### src/rtl/uart_pkg.sv
// Shared UART definitions: FSM state encoding (common with the receiver), frame constants, parity rule.
package uart_pkg;

  typedef enum logic [2:0] {
    IDLE       = 3'd0,
    START_BIT  = 3'd1,
    DATA_BITS  = 3'd2,
    PARITY_BIT = 3'd3,
    STOP_BIT   = 3'd4
  } uart_state_e;

  // Named NUM_DATA_BITS because DATA_BITS is already the state name above.
  localparam int unsigned NUM_DATA_BITS = 8;

  localparam logic START_LVL = 1'b0;
  localparam logic STOP_LVL  = 1'b1;
  localparam logic IDLE_LVL  = 1'b1;

  typedef logic [NUM_DATA_BITS-1:0] uart_byte_t;

  function automatic logic odd_parity(input uart_byte_t b);
    return ~^b;
  endfunction

endpackage

### src/rtl/uart_tx_fifo.sv
// Synchronous byte FIFO feeding the UART transmitter; full/empty are registered flags.
module uart_tx_fifo #(
  parameter int unsigned DEPTH = 4,
  parameter int unsigned WIDTH = 8
) (
  input  logic             clk,
  input  logic             rst_n,
  input  logic             push,
  input  logic [WIDTH-1:0] wr_data,
  input  logic             pop,
  output logic [WIDTH-1:0] rd_data_c,
  output logic             full,
  output logic             empty
);

  localparam int unsigned PTR_W = (DEPTH > 1) ? $clog2(DEPTH) : 1;
  localparam int unsigned CNT_W = $clog2(DEPTH + 1);

  logic [WIDTH-1:0] mem [DEPTH];
  logic [PTR_W-1:0] wr_ptr;
  logic [PTR_W-1:0] rd_ptr;
  logic [CNT_W-1:0] count;
  logic [CNT_W-1:0] count_n;
  logic             do_push;
  logic             do_pop;

  assign do_push   = push && !full;
  assign do_pop    = pop && !empty;
  assign rd_data_c = mem[rd_ptr];

  always_comb begin
    count_n = count;
    case ({do_push, do_pop})
      2'b10:   count_n = count + CNT_W'(1);
      2'b01:   count_n = count - CNT_W'(1);
      default: count_n = count;
    endcase
  end

  // Storage needs no reset; only the pointers and flags define validity.
  always_ff @(posedge clk) begin
    if (do_push) begin
      mem[wr_ptr] <= wr_data;
    end
  end

  // Pointers wrap naturally because DEPTH is a power of two.
  always_ff @(posedge clk or negedge rst_n) begin
    if (!rst_n) begin
      wr_ptr <= '0;
      rd_ptr <= '0;
      count  <= '0;
      full   <= 1'b0;
      empty  <= 1'b1;
    end else begin
      if (do_push) wr_ptr <= wr_ptr + PTR_W'(1);
      if (do_pop)  rd_ptr <= rd_ptr + PTR_W'(1);
      count <= count_n;
      full  <= (count_n == CNT_W'(DEPTH));
      empty <= (count_n == '0);
    end
  end

endmodule

### src/rtl/uart_transmitter.sv
// UART transmitter: start, 8 data bits LSB first, odd parity, one stop bit.
// Define UART_TX_FIFO_EN to place a FIFO_DEPTH-entry holding FIFO in front of the FSM.
module uart_transmitter
  import uart_pkg::*;
#(
  parameter int unsigned CLKS_PER_BIT = 2,
  parameter int unsigned FIFO_DEPTH   = 4
) (
  input  logic       clk,
  input  logic       rst_n,
  input  logic [7:0] data_in,
  input  logic       data_valid,
  output logic       data_ready,
  output logic       tx,
  output logic       tx_busy,
  output logic       tx_done
);

  localparam int unsigned BAUD_W = (CLKS_PER_BIT > 1) ? $clog2(CLKS_PER_BIT) : 1;
  localparam int unsigned BIT_W  = $clog2(NUM_DATA_BITS);
  localparam logic [BAUD_W-1:0] BAUD_LAST = BAUD_W'(CLKS_PER_BIT - 1);
  localparam logic [BIT_W-1:0]  BIT_LAST  = BIT_W'(NUM_DATA_BITS - 1);

  uart_state_e       state_q, state_n;
  logic [BAUD_W-1:0] baud_cnt, baud_n;
  logic [BIT_W-1:0]  bit_count, bit_n;
  uart_byte_t        shift_reg, shift_n;
  logic              parity, parity_n;
  logic              tx_n;
  logic              tx_done_n;
  logic              baud_last;
  logic              start_req;
  uart_byte_t        start_byte;

  assign baud_last = (baud_cnt == BAUD_LAST);

`ifdef UART_TX_FIFO_EN
  logic       fifo_full;
  logic       fifo_empty;
  logic       fifo_pop;
  uart_byte_t fifo_rd_data_c;

  uart_tx_fifo #(
    .DEPTH (FIFO_DEPTH),
    .WIDTH (NUM_DATA_BITS)
  ) u_fifo (
    .clk       (clk),
    .rst_n     (rst_n),
    .push      (data_valid && data_ready),
    .wr_data   (data_in),
    .pop       (fifo_pop),
    .rd_data_c (fifo_rd_data_c),
    .full      (fifo_full),
    .empty     (fifo_empty)
  );

  // Pop in IDLE, or on the last stop-bit cycle to chain frames with no idle gap.
  assign fifo_pop   = !fifo_empty && ((state_q == IDLE) || ((state_q == STOP_BIT) && baud_last));
  assign start_req  = fifo_pop;
  assign start_byte = fifo_rd_data_c;
  assign data_ready = !fifo_full;
`else
  assign start_req  = data_valid && data_ready;
  assign start_byte = data_in;

  always_ff @(posedge clk or negedge rst_n) begin
    if (!rst_n) begin
      data_ready <= 1'b1;
    end else begin
      data_ready <= (state_n == IDLE);
    end
  end

  logic unused_fifo_depth;
  assign unused_fifo_depth = ^FIFO_DEPTH;
`endif

  // Next-state and datapath update.
  always_comb begin
    state_n  = state_q;
    baud_n   = baud_cnt;
    bit_n    = bit_count;
    shift_n  = shift_reg;
    parity_n = parity;
    if (state_q != IDLE) begin
      baud_n = baud_last ? '0 : baud_cnt + BAUD_W'(1);
    end
    case (state_q)
      IDLE: begin
        baud_n = '0;
        if (start_req) begin
          state_n  = START_BIT;
          shift_n  = start_byte;
          parity_n = odd_parity(start_byte);
        end
      end
      START_BIT: begin
        if (baud_last) begin
          state_n = DATA_BITS;
          bit_n   = '0;
        end
      end
      DATA_BITS: begin
        if (baud_last) begin
          shift_n = shift_reg >> 1;
          if (bit_count == BIT_LAST) begin
            state_n = PARITY_BIT;
          end else begin
            bit_n = bit_count + BIT_W'(1);
          end
        end
      end
      PARITY_BIT: begin
        if (baud_last) state_n = STOP_BIT;
      end
      STOP_BIT: begin
        if (baud_last) begin
          if (start_req) begin
            state_n  = START_BIT;
            shift_n  = start_byte;
            parity_n = odd_parity(start_byte);
          end else begin
            state_n = IDLE;
          end
        end
      end
      default: state_n = IDLE;
    endcase
  end

  // Line level and done pulse are decoded from next state so they can be registered.
  always_comb begin
    tx_n = IDLE_LVL;
    case (state_n)
      START_BIT:  tx_n = START_LVL;
      DATA_BITS:  tx_n = shift_n[0];
      PARITY_BIT: tx_n = parity_n;
      STOP_BIT:   tx_n = STOP_LVL;
      default:    tx_n = IDLE_LVL;
    endcase
    tx_done_n = (state_n == STOP_BIT) && (baud_n == BAUD_LAST);
  end

  always_ff @(posedge clk or negedge rst_n) begin
    if (!rst_n) begin
      state_q   <= IDLE;
      baud_cnt  <= '0;
      bit_count <= '0;
      shift_reg <= '0;
      parity    <= 1'b0;
      tx        <= IDLE_LVL;
      tx_busy   <= 1'b0;
      tx_done   <= 1'b0;
    end else begin
      state_q   <= state_n;
      baud_cnt  <= baud_n;
      bit_count <= bit_n;
      shift_reg <= shift_n;
      parity    <= parity_n;
      tx        <= tx_n;
      tx_busy   <= (state_n != IDLE);
      tx_done   <= tx_done_n;
    end
  end

endmodule

### config.mk
export PLATFORM = asap7
export DESIGN_NAME = uart_transmitter
export DESIGN_NICKNAME = d
export VERILOG_FILES = /design/src/rtl/uart_pkg.sv /design/src/rtl/uart_tx_fifo.sv /design/src/rtl/uart_transmitter.sv
export SDC_FILE = /design/constraint.sdc
export NUM_CORES = 1
export LEC_CHECK = 0
export BUFFER_PORTS_ARGS = -buffer_cell BUFx2_ASAP7_75t_R
export CAP_MARGIN = 20
export CELL_PAD_IN_SITES_DETAIL_PLACEMENT = 1
export CELL_PAD_IN_SITES_GLOBAL_PLACEMENT = 2
export CORE_UTILIZATION = 30
export CORNER = TC
export DETAILED_ROUTE_END_ITERATION = 7
export GPL_TIMING_DRIVEN = 0
export PLACE_DENSITY_LB_ADDON = 0.1
export SYNTH_ARGS = -nofsm -noshare
export SYNTH_HDL_FRONTEND = slang
export SYNTH_SLANG_ARGS = --single-unit
### constraint.sdc
# times in ps, capacitances in fF
create_clock -name clk -period 600 [get_ports clk]
set_clock_uncertainty 5 [all_clocks]
set_input_delay 180 -clock clk [delete_from_list [all_inputs] [get_ports clk]]
set_output_delay 180 -clock clk [all_outputs]
set_load 10 [all_outputs]
# Yosys cells after proc, flatten, opt, wreduce, memory -nomap -nowiden
# Index checks and enable logic that the tools add are counted.
# totals
in_bits	11
reg_bits	20
output_inout_bits	4
wordCells	59
# op_classes
n_eq_ne	13
muxes	23
reduce_logical	11
add_sub_neg	2
# ops
operator	n
$mux W3	9
$mux W8	3
$pmux W8 S3	1
$pmux W3 S5	1
$eq A3 B2 Y1 const B	4
$eq A3 B3 Y1 const B	3
$reduce_bool A3 Y1	3
$ne A2 B2 Y1 const B	4
$reduce_xnor A8 Y1	1
$eq A3 B1 Y1 const B	2
$logic_not A3 Y1	2
$mux W1	6
$pmux W3 S2	1
$reduce_and A4 Y1	1
$add A3 B1 Y3 const B	1
$pmux W1 S3	1
$reduce_and A3 Y1	1
$logic_and A1 B1 Y1	2
$pmux W1 S2	1
$reduce_bool A2 Y1	1
$add A1 B1 Y1 const B	1

# Depth between registers and ports, before layout
# logic_depth
word_depth	6
ltp_mapped	7
depth_no_buf	5

# Least setup slack after synthesis
# OpenSTA, ideal clock, no wires.
# synth_timing
path_kind	input to register
from	input data_in[3]
to	register tx
n_path_buf	0
arrival_time_ps	315.0
slack_ps	253.6
required_time_ps	568.6
setup_time_ps	26.4
path_stages	5
cell_sequence	XNOR2x2 -> XNOR2x2 -> XNOR2x2 -> AO211x2 -> AOI22x1
# synth_between
elab_chain_len	5
# synth_lines
element	line	rtl
start, declared	uart_transmitter.sv:11	input logic [7:0] data_in,
$reduce_xnor A8 Y1 *	uart_pkg.sv:22	return ~^b;
$mux W1 *	uart_transmitter.sv:91, uart_transmitter.sv:118	
$mux W1	uart_transmitter.sv:117	if (baud_last) begin
$pmux W1 S2 *	uart_transmitter.sv:88	case (state_q)
$pmux W1 S3 *	uart_transmitter.sv:134	case (state_n)
net tx_n	uart_transmitter.sv:29	logic tx_n;
end signal, assigned	uart_transmitter.sv:160	tx <= tx_n;
end, declared	uart_transmitter.sv:14	output logic tx,
# The timed path passes the listed nets; every way through them passes the cells marked *.
# A chain may end at the register's enable or synchronous reset.

# Worst setup path after layout
# layout_timing
from	register data_ready
to	output data_ready
# layout_lines
element	line	rtl
start, declared	uart_transmitter.sv:13	output logic data_ready,
start signal, assigned	uart_transmitter.sv:70	data_ready <= (state_n == IDLE);
# No word-level cell between the ends.

==> metrics <==
P_leak 12.34 nW; critical path type reg2out; HPWL Detailed 233.1 um; Tmin final 344.3 ps; Clock Latency Late Sink 47 ps; CTS tree built; Final nets 159; hold_buf cts 0; Final Hold Vio Count 0; CTS resizes 0; CTS Buf Count 3; Placed Instances 197; final wirelength 310 um; Antenna Cells 0; Critical Path AT 159 ps; final setup vio count 0; Post-Syn Instances 110; die height 9.456 um; Avg Cell Area, Syn 0.1516 sq um; pre-CTS setup slack 229.6 ps; largest net degree at the start of global routing 21; core area 53.93 sq um; VDD IR-drop max 1342 uV; Power Dens Cells 10,620 nW/um^2; Slew @ Worst Pin 95.53 ps; # rows 27; asr flop ratio synth 100.0%; Fmax achieved 2904 MHz; Hold/Removal Path Class reg2reg; GRT overflow 0; vias in the first global route 1,035; overall global routing resource usage 4.476%; status finished clean; clk root buf BUFx2; Initial Util 30.93%; Worst-path clk slew 32 ps; clk buf depth 2; Initial DRC Count 14; H-tree lvl count 1; P&R area growth vs syn 21.85%; Most used DFF post-synth DFFASRHQNx1; sequential area share after synthesis 45.45%; Post-Route Setup TNS 0 ps; post-CTS setup buffer count 0; commonest cells after routing, fill and taps aside DFFASRHQNx1, TIEHIx1, BUFx2; Largest register FFs 8; Final ANT Viol Nets 0; CP peak stage delay 60 ps; relative slew slack 70.15%; max-cap check violation count 0; Cell Area, Synth 16.68 sq um; First-pass DRT Iterations 2; cells along the critical path INVx1 -> BUFx2; DR WL/cell 1.550 um; gp weighted congestion 0.4991; Pins Over Slew Limit 0; Vias 1,115; Via density 5.575; CP Launch Type flip-flop; final worst path period share 57.39%; Clock Sinks 20; # DRC 0; synthesized flop and latch total 20; CP required 415 ps; Synth cell types 31; Worst Setup End Kind primary output; Ports 15; port bufs 14; Max Fanout on Critical Path 2; DIE AREA 89.42 sq um; min setup slack post-route 255.7 ps; RSZ-0062 raised after global routing no; Yosys Warn Count 1; Crit-path slowest cell DFFASRHQNx1; final std cells w/o fill 200; Die Wd 9.456 um; first-pass GRT wire length 496 um; layout cell share with drive strength beyond 1 35.62%
==> power breakdown <==
part | internal (mW) | total [mW] | switching [mW] | leakage, nW
Clock | 0.00525 | 0.0171 | 0.0119 | 0.205
Combinational | 0.0534 | 0.122 | 0.0682 | 8.75
Sequential | 0.0629 | 0.0772 | 0.0142 | 3.38
==> layer usage <==
metal	global-route usage [%]	vias up	wire length [um]	part of all wire, %
M3	8.381	28	153	49
M2	10.39	650	128	41
M7	0	-	0	0
M5	1.885	0	12	3.9
M4	1.249	11	15	4.8
M1	-	426	-	-
M6	0	0	0	0
==> metrics by stage <==
stage                     area, sq um  total power, mW  hold slack, ps  utilization [%]
after global routing            20.32           0.2250           54.80            37.69
after global placement          20.11           0.2000           53.16            37.28
final                           20.32           0.2158           50.33            37.69
after detailed placement        20.11           0.2008           52.86            37.28
after floorplan                 17.51           0.1831           51.03                -
after CTS                       20.32           0.2178           50.78            37.69
==> path summary, 6_finish.rpt <==
check                              from           end  slack [ps]  depth (start not counted)
max                          data_ready    data_ready         256                          2
min                        shift_reg[3]  shift_reg[2]          50                          1
max reg2reg                  state_q[1]  shift_reg[6]         319                          5
min reg2reg                shift_reg[3]  shift_reg[2]          50                          1
max in group asynchronous         rst_n    data_ready         403                          1
min in group asynchronous         rst_n       tx_done         134                          1
==> cell type report <==
| type | count | area [sq um] |
|---|---|---|
| Timing Repair Buffer | 14 | 1.021 |
| Sequential cell | 20 | 7.582 |
| Fill cell | 335 | 33.61 |
| Tie cell | 20 | 0.8748 |
| Inverter | 20 | 0.9331 |
| Multi-Input combinational cell | 66 | 7.757 |
| Clock buffer | 3 | 0.2187 |
| Tap cell | 54 | 1.575 |
| Buffer | 3 | 0.3645 |
==> synthesized netlist by cell type, types with 2 or more instances <==
cell	instances	area, sq um
XNOR2x2	7	1.123
BUFx6f	2	0.2916
NAND2x1	4	0.3499
AO32x1	5	0.5832
INVx2	2	0.1166
NOR2x1	3	0.2624
NAND2x2	3	0.4374
OA211x2	3	0.3499
AND2x2	6	0.5249
INVx1	17	0.7436
AO221x2	2	0.3208
AND4x1	3	0.3062
AND3x1	2	0.1750
AO211x2	2	0.4666
AOI21x1	6	0.6998
AO21x1	9	0.7873
DFFASRHQNx1	20	7.582
==> cells by family after synthesis <==
| family | count (synthesis) | synth area share [%] |
|---|---|---|
| AO/OA/AOI/OAI | 30 | 21.42 |
| XOR/XNOR | 8 | 7.692 |
| buffers and inverters | 23 | 7.780 |
| flip-flops | 20 | 45.45 |
| other | 1 | 0.2622 |
| AND/OR/NAND/NOR | 28 | 17.40 |
==> worst max-delay path, delay by kind of cell, from the launching register on <==
family | cells | cell delay, ps
buffers and inverters | 2 | 52
DFF | 1 | 60
Note: power is estimated with default switching activity, not from simulation.
